### config.mk
export PLATFORM = asap7
export DESIGN_NAME = n3l_pair_scheduler
export DESIGN_NICKNAME = d
export VERILOG_FILES = /design/src/rtl/n3l_pkg.sv /design/src/rtl/n3l_wrap_step.sv /design/src/rtl/n3l_pair_scheduler.sv
export SDC_FILE = /design/constraint.sdc
export NUM_CORES = 1
export LEC_CHECK = 0
export ABC_CLOCK_PERIOD_IN_PS = 960
export BUFFER_PORTS_ARGS = -buffer_cell BUFx4_ASAP7_75t_R
export CORE_ASPECT_RATIO = 0.9
export CORE_MARGIN = 0.5
export CORE_UTILIZATION = 30
export CORNER = BC
export CTS_BUF_LIST = BUFx8_ASAP7_75t_R
export DETAILED_ROUTE_END_ITERATION = 12
export PLACE_DENSITY_LB_ADDON = 0.08
export SYNTH_ARGS = -nofsm -noshare
export SYNTH_HDL_FRONTEND = slang
export SYNTH_SLANG_ARGS = --single-unit
### constraint.sdc
# times in ps, capacitances in fF
create_clock -name clk -period 960 [get_ports clk]
set_clock_uncertainty 10 [all_clocks]
set_input_delay 48 -clock clk [delete_from_list [all_inputs] [get_ports clk]]
set_output_delay 48 -clock clk [all_outputs]
set_load 0.5 [all_outputs]
### src/rtl/n3l_pkg.sv
// Shared types and constants for the half-shell cell-pair scheduler.
// Holds the Newton's-3rd-law neighbor offset table and the FSM state encoding.
package n3l_pkg;

   localparam int HALF_SHELL_N = 13;
   localparam int K_W          = 4;

   typedef enum logic [1:0] {
      IDLE,
      RUN,
      DONE
   } state_t;

   typedef struct packed {
      logic signed [1:0] dx;
      logic signed [1:0] dy;
      logic signed [1:0] dz;
   } shell_off_t;

   // Entry i holds offset k=i+1; 01=+1, 00=0, 11=-1; first nonzero component is always +1.
   localparam shell_off_t HALF_SHELL [HALF_SHELL_N] = '{
      6'b01_11_11,
      6'b01_00_11,
      6'b01_01_11,
      6'b01_11_00,
      6'b01_00_00,
      6'b01_01_00,
      6'b01_11_01,
      6'b01_00_01,
      6'b01_01_01,
      6'b00_01_11,
      6'b00_01_00,
      6'b00_01_01,
      6'b00_00_01
   };

   function automatic shell_off_t shell_offset(input logic [K_W-1:0] k);
      shell_off_t off;
      off = '0;
      if ((k != '0) && (k <= K_W'(HALF_SHELL_N))) begin
         off = HALF_SHELL[k - K_W'(1)];
      end
      return off;
   endfunction

endpackage

### src/rtl/n3l_wrap_step.sv
// Periodic single-step coordinate update: c + d with d in {-1,0,+1}, wrapping inside [0, N-1].
// Uses compares instead of a modulo so no divider is inferred.
module n3l_wrap_step #(
   parameter int N = 3,
   parameter int W = 32
) (
   input  logic [W-1:0]      c_i,
   input  logic signed [1:0] d_i,
   output logic [W-1:0]      c_o
);

   localparam logic [W-1:0] MAX_C = W'(N - 1);

   always_comb begin
      c_o = c_i;
      if (d_i == 2'sb01) begin
         c_o = (c_i == MAX_C) ? '0 : c_i + W'(1);
      end else if (d_i == 2'sb11) begin
         c_o = (c_i == '0) ? MAX_C : c_i - W'(1);
      end
   end

endmodule

### src/rtl/n3l_pair_scheduler.sv
// Walks every reference cell of the periodic N^3 universe and streams (ref, nbr) half-shell pairs.
// All pair outputs are registered; the next pair is precomputed from next-state counters.
module n3l_pair_scheduler
   import n3l_pkg::*;
#(
   parameter int UNIVERSE_SIZE = 3,
   parameter int CELL_W        = 32,
   parameter bit INCLUDE_HOME  = 1'b1
) (
   input  logic              clk,
   input  logic              rst,
   input  logic              start,
   output logic              busy,
   output logic              done,
   output logic              pair_valid,
   input  logic              pair_ready,
   output logic [CELL_W-1:0] pair_ref_cell,
   output logic [CELL_W-1:0] pair_nbr_cell,
   output logic              pair_home,
   output logic              pair_last
);

   localparam logic [CELL_W-1:0] N_C     = CELL_W'(UNIVERSE_SIZE);
   localparam logic [CELL_W-1:0] NN_C    = CELL_W'(UNIVERSE_SIZE * UNIVERSE_SIZE);
   localparam logic [CELL_W-1:0] MAX_C   = CELL_W'(UNIVERSE_SIZE - 1);
   localparam logic [CELL_W-1:0] ONE_C   = CELL_W'(1);
   localparam logic [K_W-1:0]    K_FIRST = K_W'(INCLUDE_HOME ? 0 : 1);
   localparam logic [K_W-1:0]    K_LAST  = K_W'(HALF_SHELL_N);

   state_t            state_q, state_d;
   logic [CELL_W-1:0] x_q, x_d;
   logic [CELL_W-1:0] y_q, y_d;
   logic [CELL_W-1:0] z_q, z_d;
   logic [K_W-1:0]    k_q, k_d;

   logic              valid_q, done_q, home_q, last_q;
   logic [CELL_W-1:0] ref_q, nbr_q;

   logic              hs;
   shell_off_t        off_d;
   logic [CELL_W-1:0] nx, ny, nz;
   logic [CELL_W-1:0] ref_d, nbr_d;
   logic              home_d, last_d;

   assign hs = valid_q & pair_ready;

   always_comb begin
      state_d = state_q;
      x_d     = x_q;
      y_d     = y_q;
      z_d     = z_q;
      k_d     = k_q;
      unique case (state_q)
         IDLE: begin
            if (start) begin
               state_d = RUN;
               x_d     = '0;
               y_d     = '0;
               z_d     = '0;
               k_d     = K_FIRST;
            end
         end
         RUN: begin
            if (hs) begin
               if (last_q) begin
                  state_d = DONE;
               end else if (k_q == K_LAST) begin
                  // Offset list exhausted: move to the next reference cell, x fastest.
                  k_d = K_FIRST;
                  if (x_q == MAX_C) begin
                     x_d = '0;
                     if (y_q == MAX_C) begin
                        y_d = '0;
                        z_d = z_q + ONE_C;
                     end else begin
                        y_d = y_q + ONE_C;
                     end
                  end else begin
                     x_d = x_q + ONE_C;
                  end
               end else begin
                  k_d = k_q + K_W'(1);
               end
            end
         end
         DONE: state_d = IDLE;
         default: state_d = IDLE;
      endcase
   end

   assign off_d = shell_offset(k_d);

   n3l_wrap_step #(.N(UNIVERSE_SIZE), .W(CELL_W)) u_wrap_x (
      .c_i (x_d),
      .d_i (off_d.dx),
      .c_o (nx)
   );

   n3l_wrap_step #(.N(UNIVERSE_SIZE), .W(CELL_W)) u_wrap_y (
      .c_i (y_d),
      .d_i (off_d.dy),
      .c_o (ny)
   );

   n3l_wrap_step #(.N(UNIVERSE_SIZE), .W(CELL_W)) u_wrap_z (
      .c_i (z_d),
      .d_i (off_d.dz),
      .c_o (nz)
   );

   assign ref_d  = x_d + N_C * y_d + NN_C * z_d;
   assign nbr_d  = nx + N_C * ny + NN_C * nz;
   assign home_d = (k_d == '0);
   assign last_d = (x_d == MAX_C) && (y_d == MAX_C) && (z_d == MAX_C) && (k_d == K_LAST);

   always_ff @(posedge clk) begin
      if (rst) begin
         state_q <= IDLE;
         x_q     <= '0;
         y_q     <= '0;
         z_q     <= '0;
         k_q     <= '0;
         valid_q <= 1'b0;
         done_q  <= 1'b0;
         home_q  <= 1'b0;
         last_q  <= 1'b0;
         ref_q   <= '0;
         nbr_q   <= '0;
      end else begin
         state_q <= state_d;
         x_q     <= x_d;
         y_q     <= y_d;
         z_q     <= z_d;
         k_q     <= k_d;
         valid_q <= (state_d == RUN);
         done_q  <= (state_d == DONE);
         // Stalled cycles recompute the same pair from unchanged counters, so fields hold.
         if (state_d == RUN) begin
            ref_q  <= ref_d;
            nbr_q  <= nbr_d;
            home_q <= home_d;
            last_q <= last_d;
         end else begin
            ref_q  <= '0;
            nbr_q  <= '0;
            home_q <= 1'b0;
            last_q <= 1'b0;
         end
      end
   end

   assign busy          = valid_q;
   assign done          = done_q;
   assign pair_valid    = valid_q;
   assign pair_ref_cell = ref_q;
   assign pair_nbr_cell = nbr_q;
   assign pair_home     = home_q;
   assign pair_last     = last_q;

endmodule

* After elaboration in Yosys (flattened, before gate mapping)
Memory sizes are Yosys's and may differ from the RTL's.
Cells that the tools add are included.
** Cells by class
- Equality and inequality tests :: 16
- Multiplexer cells :: 44
- Multipliers :: 4
- Bitwise gates (word level) :: 3
- Add/sub/neg operators :: 15
- Reduce and logical (&&, ||, !) cells :: 11
- $lt $le $gt $ge :: 2
** Operators with widths (number)
- two-way mux 32 bit :: 29
- adder 32 x 1 -> 32 bit, second input constant :: 6
- case mux 32 bit (2 select lines) :: 3
- equality test 32 x 2 -> 1 bit, second input constant :: 5
- adder 32 bit :: 4
- zero test 32 bit :: 3
- subtractor 32 x 1 -> 32 bit, second input constant :: 3
- multiplier 2 x 32 -> 32 bit, first input constant :: 2
- multiplier 4 x 32 -> 32 bit, first input constant :: 2
- two-way mux 6 bit :: 3
- two-way mux 4 bit :: 4
- equality test 2 x 1 -> 1 bit, second input constant :: 5
- equality test 2 bit, second input constant :: 4
- equality test 4 bit, second input constant :: 2
- case mux 4 bit (2 select lines) :: 1
- two-way mux 2 bit :: 3
- >= comparator 5 bit, second input constant :: 1
- inverter 4 -> 5 bit :: 1
- adder 4 x 1 -> 4 bit, second input constant :: 1
- less-or-equal comparator 4 bit, second input constant :: 1
- logical AND 1 bit :: 4
- zero test 4 bit :: 1
- case mux 2 bit (2 select lines) :: 1
- nonzero test 4 bit :: 1
- 5 further kinds :: 5
** Word-level totals
- Input bits :: 4
- Word-level logic and storage cells :: 107
- Register bits after elaboration :: 170
- ROM bits :: 96
- Output and inout bits :: 69
- Memories kept :: 1
** Memories
- (no name shown) :: depth 16, bits a word 6, rd ports 1, clocked after Yosys merged registers in 0, write ports 0, line n3l_pkg.sv:41 : off = HALF_SHELL[k - K_W'(1)];

* Longest topological paths before layout
Gate-level depths: netlist (run 1).
- Depth in word-level cells :: 17
- Mapped depth :: 41

* Cells and area by module
Synthesis (run 1) repeated with hierarchy kept, for this count alone.
** Second synthesis, totals
- Cell total of the unflattened synthesis :: 3082
- Area total of the unflattened synthesis :: 348.491 um2
** Modules (own cells, without submodules)
- n3l_pair_scheduler :: times used 1, area an instance 253.619 um2, cells an instance 2152
- n3l_wrap_step :: times used 3, area an instance 31.624 um2, cells an instance 310

* Least setup slack after synthesis (run 1)
Ideal clock, no wire load.
- Path type :: reg2reg
- Start :: reg x_q[4]
- End :: reg ref_q[31], in the netlist pair_ref_cell[31]
- Buffers on the path :: 1
- Period minus slack after synthesis :: 952.7 ps
- Arrival :: 927.6 ps
- Setup time :: 15.0 ps
- Stages on the path, launching flop included :: 38
- Setup slack :: 7.3 ps
- Path through :: DFFHQNx1 AND4x1 AND5x2 AND2x4 BUFx2 AND5x1 AOI221x1 INVx1 FAx1 INVx1 FAx1 XOR2x2 FAx1 MAJx2 MAJx2 INVx1 FAx1 INVx1 [... 2 more ...] OA221x2 OR3x1 AOI21x1 AO221x1 OA211x2 OR3x1 MAJx2 AOI21x1 AO21x1 OA222x2 OR3x1 MAJx2 MAJx2 MAJx2 MAJx2 MAJx2 XNOR2x2 AND2x2
** Between the ends
- Word-level cells in the longest chain between the ends :: 9
- Elaborated cells on any way between the ends :: 22
- Classes of those cells :: 3 x add/sub; 2 x mul; 1 x eq/ne; 16 x mux
** Ends and longest elaborated chain
- start, declared :: line n3l_pair_scheduler.sv:31 : logic [CELL_W-1:0] x_q, x_d;
- start signal, assigned :: line n3l_pair_scheduler.sv:119 : x_q <= '0;
- start signal, assigned :: line n3l_pair_scheduler.sv:131 : x_q <= x_d;
- equality test 32 x 2 -> 1 bit :: line n3l_pair_scheduler.sv:70 : if (x_q == MAX_C) begin
- two-way mux 32 bit :: line n3l_pair_scheduler.sv:70
- two-way mux 32 bit :: line n3l_pair_scheduler.sv:67 : end else if (k_q == K_LAST) begin
- two-way mux 32 bit :: line n3l_pair_scheduler.sv:65 : if (last_q) begin
- two-way mux 32 bit :: line n3l_pair_scheduler.sv:64 : if (hs) begin
- case mux 32 bit (2 select lines) :: line n3l_pair_scheduler.sv:53 : unique case (state_q)
- via u_wrap_y.c_i[3] :: line n3l_wrap_step.sv:7 : input logic [W-1:0] c_i,
- multiplier 2 x 32 -> 32 bit :: line n3l_pair_scheduler.sv:111 : assign ref_d = x_d + N_C * y_d + NN_C * z_d;
- adder 32 bit (2 in a row) :: line n3l_pair_scheduler.sv:111
- end signal, assigned :: line n3l_pair_scheduler.sv:139 : ref_q <= ref_d;
- end, declared :: line n3l_pair_scheduler.sv:37 : logic [CELL_W-1:0] ref_q, nbr_q;
The timed path passes the listed nets, and every way through them passes these cells.
A chain may end at the register's enable or synchronous reset.

* Worst setup path after layout (run 1)
- Start :: reg k_q[0]
- End :: reg nbr_q[30], in the netlist pair_nbr_cell[30]
** Between the ends
- Word-level cells in the longest chain between the ends :: 17
- Elaborated cells on any way between the ends :: 62
- Classes of those cells :: 10 x add/sub; 2 x mul; 1 x order compare; 10 x eq/ne; 32 x mux; 1 x bitwise; 5 x reduce/logical; 1 x memory
** Ends and longest elaborated chain
- start, declared :: line n3l_pair_scheduler.sv:34 : logic [K_W-1:0] k_q, k_d;
- start signal, assigned :: line n3l_pair_scheduler.sv:134 : k_q <= k_d;
- adder 4 x 1 -> 4 bit or equality test 4 bit (tied branches) :: line n3l_pair_scheduler.sv:82, n3l_pair_scheduler.sv:67
- two-way mux 4 bit :: line n3l_pair_scheduler.sv:67
- two-way mux 4 bit :: line n3l_pair_scheduler.sv:65
- two-way mux 4 bit :: line n3l_pair_scheduler.sv:64
- case mux 4 bit (2 select lines) :: line n3l_pair_scheduler.sv:53
- subtractor 4 x 1 -> 4 bit :: line n3l_pkg.sv:41
- inverter 4 -> 5 bit (not written as such) :: line n3l_pkg.sv:41
- memory (16 x 6 bit)
- two-way mux 6 bit (not written as such) (2 in a row) :: line n3l_pkg.sv:41
- two-way mux 6 bit :: line n3l_pkg.sv:40 : if ((k != '0) && (k <= K_W'(HALF_SHELL_N))) begin
- equality test 2 x 1 -> 1 bit :: line n3l_wrap_step.sv:18 : end else if (d_i == 2'sb11) begin
- two-way mux 32 bit :: line n3l_wrap_step.sv:18
- two-way mux 32 bit :: line n3l_wrap_step.sv:16 : if (d_i == 2'sb01) begin
- multiplier 2 x 32 -> 32 bit :: line n3l_pair_scheduler.sv:112 : assign nbr_d = nx + N_C * ny + NN_C * nz;
- adder 32 bit :: line n3l_pair_scheduler.sv:112
- adder 32 bit (*) :: line n3l_pair_scheduler.sv:112
- end signal, assigned :: line n3l_pair_scheduler.sv:140 : nbr_q <= nbr_d;
- end, declared :: line n3l_pair_scheduler.sv:37
Every way passes the cells marked *; elsewhere a longest branch is shown, timed or not. The select of a mux whose other input is x is not followed.

==> results of run 1 <==
==> registers in the layout (all words and copies together) (netlist names) <==
register,cells
pair_nbr_cell,32
pair_ref_cell,32
x_q,32
y_q,32
z_q,32
k_q,4
busy,1
pair_home,1
pair_last,1
state_q,1
==> repair_timing <==
item | in CTS | in global routing
endpoints found under the setup margin | 0 | 3
setup buffers | 0 | 21
gates resized for setup | 0 | 13
endpoints found under the hold margin | 4 | 0
hold buffers | 1 | 0
==> worst reg2reg max path, delay by kind of cell (launching register included) <==
family / cells / stage delay, ps
AND/OR/NAND/NOR: 11 / 299
AO/OA/AOI/OAI: 9 / 188
adder cells (fa/ha/maj): 6 / 176
XOR/XNOR: 4 / 121
buffers and inverters: 5 / 76
flip-flops: 1 / 50
==> area by class of cell <==
class	instances	area [µm²]
multi-input cells	2153	254
fillers	5203	741
clock buffers	19	3.32
repair buffers	244	22.5
well taps	291	8.49
clock inverters	13	1.37
inverters	366	16.3
flip-flops and latches	168	49.1
==> power breakdown <==
group	internal, µW	leakage [µW]	switching, µW	total [µW]
logic	283	0.243	276	559
clock network	98.2	0.00376	119	217
registers	290	0.0278	4.00	294
==> stage by stage <==
stage / hold WS [ps] / power, µW / std cells / instance area (µm²) / utilization, %
after global placement: 49.4 / 864 / 3200 / 348 / 31.7
after CTS: 3.98 / 1080 / 3233 / 353 / 32.2
after global routing: 7.39 / 1110 / 3254 / 355 / 32.4
after floorplan: 48.2 / 788 / 2847 / 332 / -
after detailed placement: 50.4 / 865 / 3200 / 348 / 31.7
final: 14.0 / 1070 / 3254 / 355 / 32.4
==> cell families (layout without fill, tap and decap cells) <==
family                     after synthesis  after routing
and+or+nand+nor                       1165           1165
AOI/OAI and AO/OA                      474            474
adders and majority gates              241            241
buffers and inverters                  526            642
xor gates and xnor gates               273            273
DFF                                    168            168
==> cells in the final DEF, fill, tap and decap left out, types with 7 or more instances in the layout <==
cell / n
OA21x2: 86
INVx2: 17
NAND2x1: 133
AND3x1: 121
AND4x1: 58
AO21x1: 123
AO31x2: 8
BUFx8: 19
AOI211x1: 11
OR4x1: 66
INVx1: 350
OAI22x1: 13
AND2x2: 278
DFFHQNx1: 163
OR3x2: 12
OAI21x1: 36
OR5x1: 62
MAJx2: 91
XOR2x2: 110
AOI221x1: 7
AND5x1: 42
BUFx4: 72
OR3x1: 105
OR2x2: 95
OA31x2: 9
NOR2x1: 137
NOR3x1: 15
AOI21x1: 44
AO221x1: 32
XNOR2x2: 157
NAND3x1: 13
OA22x2: 8
BUFx3: 169
OA211x2: 40
FAx1: 150
AO22x1: 11
AO32x1: 23
==> final timing paths <==
kind         depth (start not counted)  slack [ps]     from                end
max                                 35          25   k_q[0]  pair_nbr_cell[30]
min                                  3          14      rst            z_q[28]
max reg2reg                         35          25   k_q[0]  pair_nbr_cell[30]
min reg2reg                          2          52  z_q[14]            z_q[14]
==> per-layer routing <==
metal	track usage (%)	part of all wire [%]
M4	3.37	8.5
M5	1.49	1.3
M3	20.8	47
M2	26.7	43
M7	0	0
M6	0	0.093
==> summary.txt, run 1 <==
Synth
  • Syn Area/Cell: around 0.12 µm²
  • Post-synthesis instance area: about 330 µm²
  • Share of Yosys cell area claimed by the top area cell type: approximately 15%
  • Sequential fraction of the synthesis area: 14.7%
  • Cells after synthesis: between 2k and 3k
  • Yosys warns: 1
  • Yosys top cell by area: DFFHQNx1
  • Synth top cells by count: INVx1 (353), AND2x2 (278), DFFHQNx1 (168)
  • Compound-Gate Fraction of Synth Area: ~17%
  • Main combinational cell family by area after synthesis: simple AND/OR/NAND/NOR gates
  • Simple-gate portion of the synthesized area: between 30% and 40%
  • Asr flop ratio synth: 0%
  • Most numerous cell in the Yosys netlist: INVx1
  • Yosys cell types: slightly below 60
  • Syn nets: ~3k
  • Seq cells post-synth: ~170
  • Adder-cell share of the synthesized area: 12.8%
  • Xor/xnor cell area share of the yosys netlist: between 10% and 20%
  • Main area contributors after synthesis: DFFHQNx1 (15%), FAx1 (9.2%), XNOR2x2 (7.6%), AND2x2 (7.3%), XOR2x2 (5.3%)
  • Main synth FF type: DFFHQNx1

Die
  • Die area: ~1200 µm²
  • Chip Width: between 30 and 40 µm
  • Die Height: roughly 33 µm
  • Core Region: 1100 µm²
  • # rows: 116
  • Starting Density: slightly above 30%
  • I/O pin count: 73

Clock tree
  • CTS tree: built
  • CTS Sinks: approximately 170
  • Clock-pin slew on the worst setup and hold paths: between 15 and 20 ps
  • Clock latency on the worst-skew pair: between 50 and 60 ps
  • Htree depth: 4
  • Clock Root Buffer: BUFx8
  • Num CTS Buffers: 17
  • Clock Tree Buf Depth: 2

STA
  • Maximum clock frequency: 1070 MHz
  • Relative slew slack: ~20%
  • Fin crit share: a little over nine tenths
  • Final setup fails: 0
  • Final hold violation count: 0
  • Final setup margin: approximately 25 ps
  • Setup tns final: 0 ps
  • Worst Max-Slew Pin Slew: roughly 260 ps
  • Final min period: approximately 930 ps
  • Final Slew Violations: 0

Cells and area
  • Synth-to-layout area growth: 6.72%
  • # diodes: 0
  • Layout cell share with drive strength beyond 1: a little over two fifths
  • Nets: roughly 3.1k

Pwr
  • Pwr Density: between 3000 and 4000 nW/µm²
  • Worst vdd ir: a little under 0.9 mV
  • Leakage: 0.274 µW

Global route
  • Vias in the first global route: ~23k
  • Tot GR Track Use: roughly 11%
  • Pin count of the biggest net entering global routing: 70
  • Total grt overflow: 0
  • First-pass GRT wire length: 15.0 mm

Setup path
  • Crit path required time: slightly below 1000 ps
  • Worst Path Buf+Inv: 5
  • Most frequent CP cell: MAJx2
  • Critical Path Fanout Max: 15
  • Critical path startpoint category: flip-flop
  • Data arrival time of the worst path: a little under 1000 ps
  • Crit end category: flip-flop
  • Kind of critical path: flip-flop to flip-flop
  • Max stage delay cell, worst path: DFFHQNx2
  • Max incr delay on CP: 50 ps
  • Top Family by Delay on Critical Path: simple AND/OR/NAND/NOR gates

Place
  • Gpl congestion: approximately 0.60
  • HPWL Detailed: between 8 and 9 mm
  • Pre-CTS setup slack: between 6 and 7 ps
  • # port buffers: slightly above 70

Drt
  • M3 WL: 5.02 mm
  • Wire length on M2: roughly 4.6 mm
  • WL/cell: about 3.3 µm
  • Vias: ~27k
  • Residual DRC: 0
  • Avg Vias per Cell: 8.20
  • Iteration-0 DRC Markers: 668
  • Post-DRT Antenna Nets: 0
  • DR WL M4: 916 µm
  • DRT Pass-1 Iters: 5
  • Total wire length: about 11 mm

Hold path
  • Hold crit path type: input pin to flip-flop

Status
  • Status: complete, no violations

Run
  • # Max-Cap Violations: 0
Power figures use the tool's default switching activity.
==> run 2: changes to the inputs <==
- CTS_BUF_LIST: BUFx8_ASAP7_75t_R -> BUFx16f_ASAP7_75t_R
==> summary.txt, run 2 (same netlist as run 1, synthesis figures left out) <==
Global route
  • Tot GR Track Use: a little over a tenth
  • Total grt overflow: 0
  • GR Util M3: 20.8%
  • Pin count of the biggest net entering global routing: 70
  • Grt M2 use: between 20% and 30%
  • Most used routing layer: M2
  • M4 usage: under 10%
  • Vias in the first global route: about 23k
  • First-pass GRT wire length: around 15 mm

STA
  • Worst Max-Slew Pin Slew: 239 ps
  • Fin crit share: 97.5%
  • Final Slew Violations: 0
  • Final setup margin: between 20 and 25 ps
  • Final setup fails: 0
  • Hold WS: roughly 17 ps
  • Relative slew slack: between 20% and 30%
  • Final hold violation count: 0
  • Maximum clock frequency: ~1100 MHz
  • Final min period: 936 ps

Die
  • Starting Density: a little over 30%
  • Core Region: 1100 µm²
  • I/O pin count: 73
  • Chip Width: 36.1 µm
  • # rows: between 100 and 150
  • Die area: 1180 µm²
  • Die Height: between 30 and 40 µm

Clock tree
  • Clock Tree Buf Depth: 2
  • CTS Sinks: approximately 170
  • Htree depth: 4
  • CTS tree: built
  • Clock-pin slew on the worst setup and hold paths: roughly 12 ps
  • Num CTS Buffers: 17
  • Clock Root Buffer: BUFx16f
  • Clock latency on the worst-skew pair: roughly 57 ps

Drt
  • Avg Vias per Cell: ~8.2
  • Post-DRT Antenna Nets: 0
  • Vias: ~27k
  • WL/cell: 3.29 µm
  • Residual DRC: 0
  • Total wire length: approximately 11 mm
  • DRT Pass-1 Iters: 4
  • Iteration-0 DRC Markers: about 700

Pwr
  • Final total power: ~1200 µW
  • Logic pwr share: a little under half
  • Switching part of the total: about a third
  • Internal Pwr Total: between 700 and 800 µW
  • Flop pwr share: approximately a quarter
  • Leakage: 0.277 µW
  • Pwr Density: 3300 nW/µm²
  • Worst vdd ir: 1.65 mV
  • Clock share of power: between 20 and 30%
  • Switching power: between 400 and 500 µW

Cells and area
  • Design area: 357 µm²
  • Multi-input combinational cell area: between 200 and 300 µm²
  • Most frequent cells in the layout: INVx1 (350), AND2x2 (278), BUFx3 (169), DFFHQNx1 (162), XNOR2x2 (157)
  • Nets: a little over 3k
  • Fillcell total: slightly above 5k
  • Reg area: about 49 µm²
  • Final std cells w/o fill: 3254
  • Layout cell share with drive strength beyond 1: 41.8%
  • Synth-to-layout area growth: 7.55%
  • Most common cell after layout, fill and taps aside: INVx1
  • # diodes: 0

Run
  • # Max-Cap Violations: 0

Setup path
  • Data arrival time of the worst path: just under 1000 ps
  • Crit path from: x_q[4]
  • Critical path startpoint category: flip-flop
  • Max stage delay cell, worst path: OR5x1
  • Kind of critical path: flip-flop to flip-flop
  • Most frequent CP cell: MAJx2
  • Critical Path Fanout Max: 26
  • Reg-to-Reg Start: x_q[4]
  • Worst Path Buf+Inv: 4
  • Worst R2R End: pair_nbr_cell[30]
  • Reg2Reg Depth: 34
  • Top Family by Delay on Critical Path: simple AND/OR/NAND/NOR gates
  • Crit end category: flip-flop
  • R2R setup slack: 24 ps
  • Max incr delay on CP: between 50 and 60 ps
  • Crit path required time: just under 1000 ps

Place
  • Pre-CTS setup slack: roughly 6.8 ps
  • Placed cell areas: 348 µm²
  • # port buffers: a little over 70
  • HPWL Detailed: roughly 9 mm
  • Placed cells: ~3.2k
  • Gpl congestion: around 0.6

Hold path
  • HP Start: pair_ready
  • Hold endpoint: state_q[1]
  • Hold crit path type: input pin to flip-flop
  • Hold Path Stages: 3

Status
  • Status: complete, no violations
[run 2: changes by cell type in the layout (fill, tap and decap cells not counted), moves of 2 or more]
cell	change
INVx4	-2
INVx2	+2
BUFx8	-19
BUFx16f	+19
[run 2: worst register-to-register path, delay by kind of cell, from the launching register on]
family / cells / stage delay, ps
flip-flops: 1 / 52
XOR/XNOR: 4 / 121
adder cells (fa/ha/maj): 6 / 176
AO/OA/AOI/OAI: 9 / 178
AND/OR/NAND/NOR: 11 / 303
buffers and inverters: 4 / 81
[run 2: timing repair]
action	in CTS	in global routing
setup endpoints to repair	0	3
gates resized for setup	0	15
hold buffers	1	0
setup buffers	0	21
hold endpoints to repair	4	0
[run 2: power groups by stage]
stage,combinational [µW],sequential (µW),clock [µW]
2_1_floorplan,485,303,0
3_3_place_gp,561,304,0
3_5_place_dp,562,303,0
4_1_cts,562,295,333
5_1_grt,584,295,341
6_report,559,295,324
[run 2: stage by stage]
step                TNS, ps  utilization, %
detailed placement        0            31.7
floorplan                 0               -
CTS                       0            32.4
global placement          0            31.7
global route          -5.75            32.6
finish                    0            32.6
[run 2: cell type report]
type                    instances  area share (%)
flip-flops and latches        168            13.7
repair buffers                244            6.29
clock buffers                  19            1.70
clock inverters                13           0.367
multi-input cells            2153            71.0
inverters                     366            4.55
well taps                     291            2.37
[run 2: how the worst max path moves through the flow]
stage / to / slack [ps] / cells past startpoint
floorplan: pair_ref_cell[31] / 7 / 37
global placement: pair_ref_cell[31] / 11 / 32
detailed placement: pair_ref_cell[31] / 7 / 32
CTS: pair_ref_cell[31] / 4 / 32
global route: pair_ref_cell[31] / -5 / 38
finish: pair_nbr_cell[30] / 24 / 34
[run 2: routing by layer]
layer | vias up | wire length, µm
M7 | - | 0
M6 | 0 | 10
M5 | 4 | 141
M4 | 131 | 934
M3 | 1616 | 5030
M2 | 15400 | 4600
M1 | 9613 | -
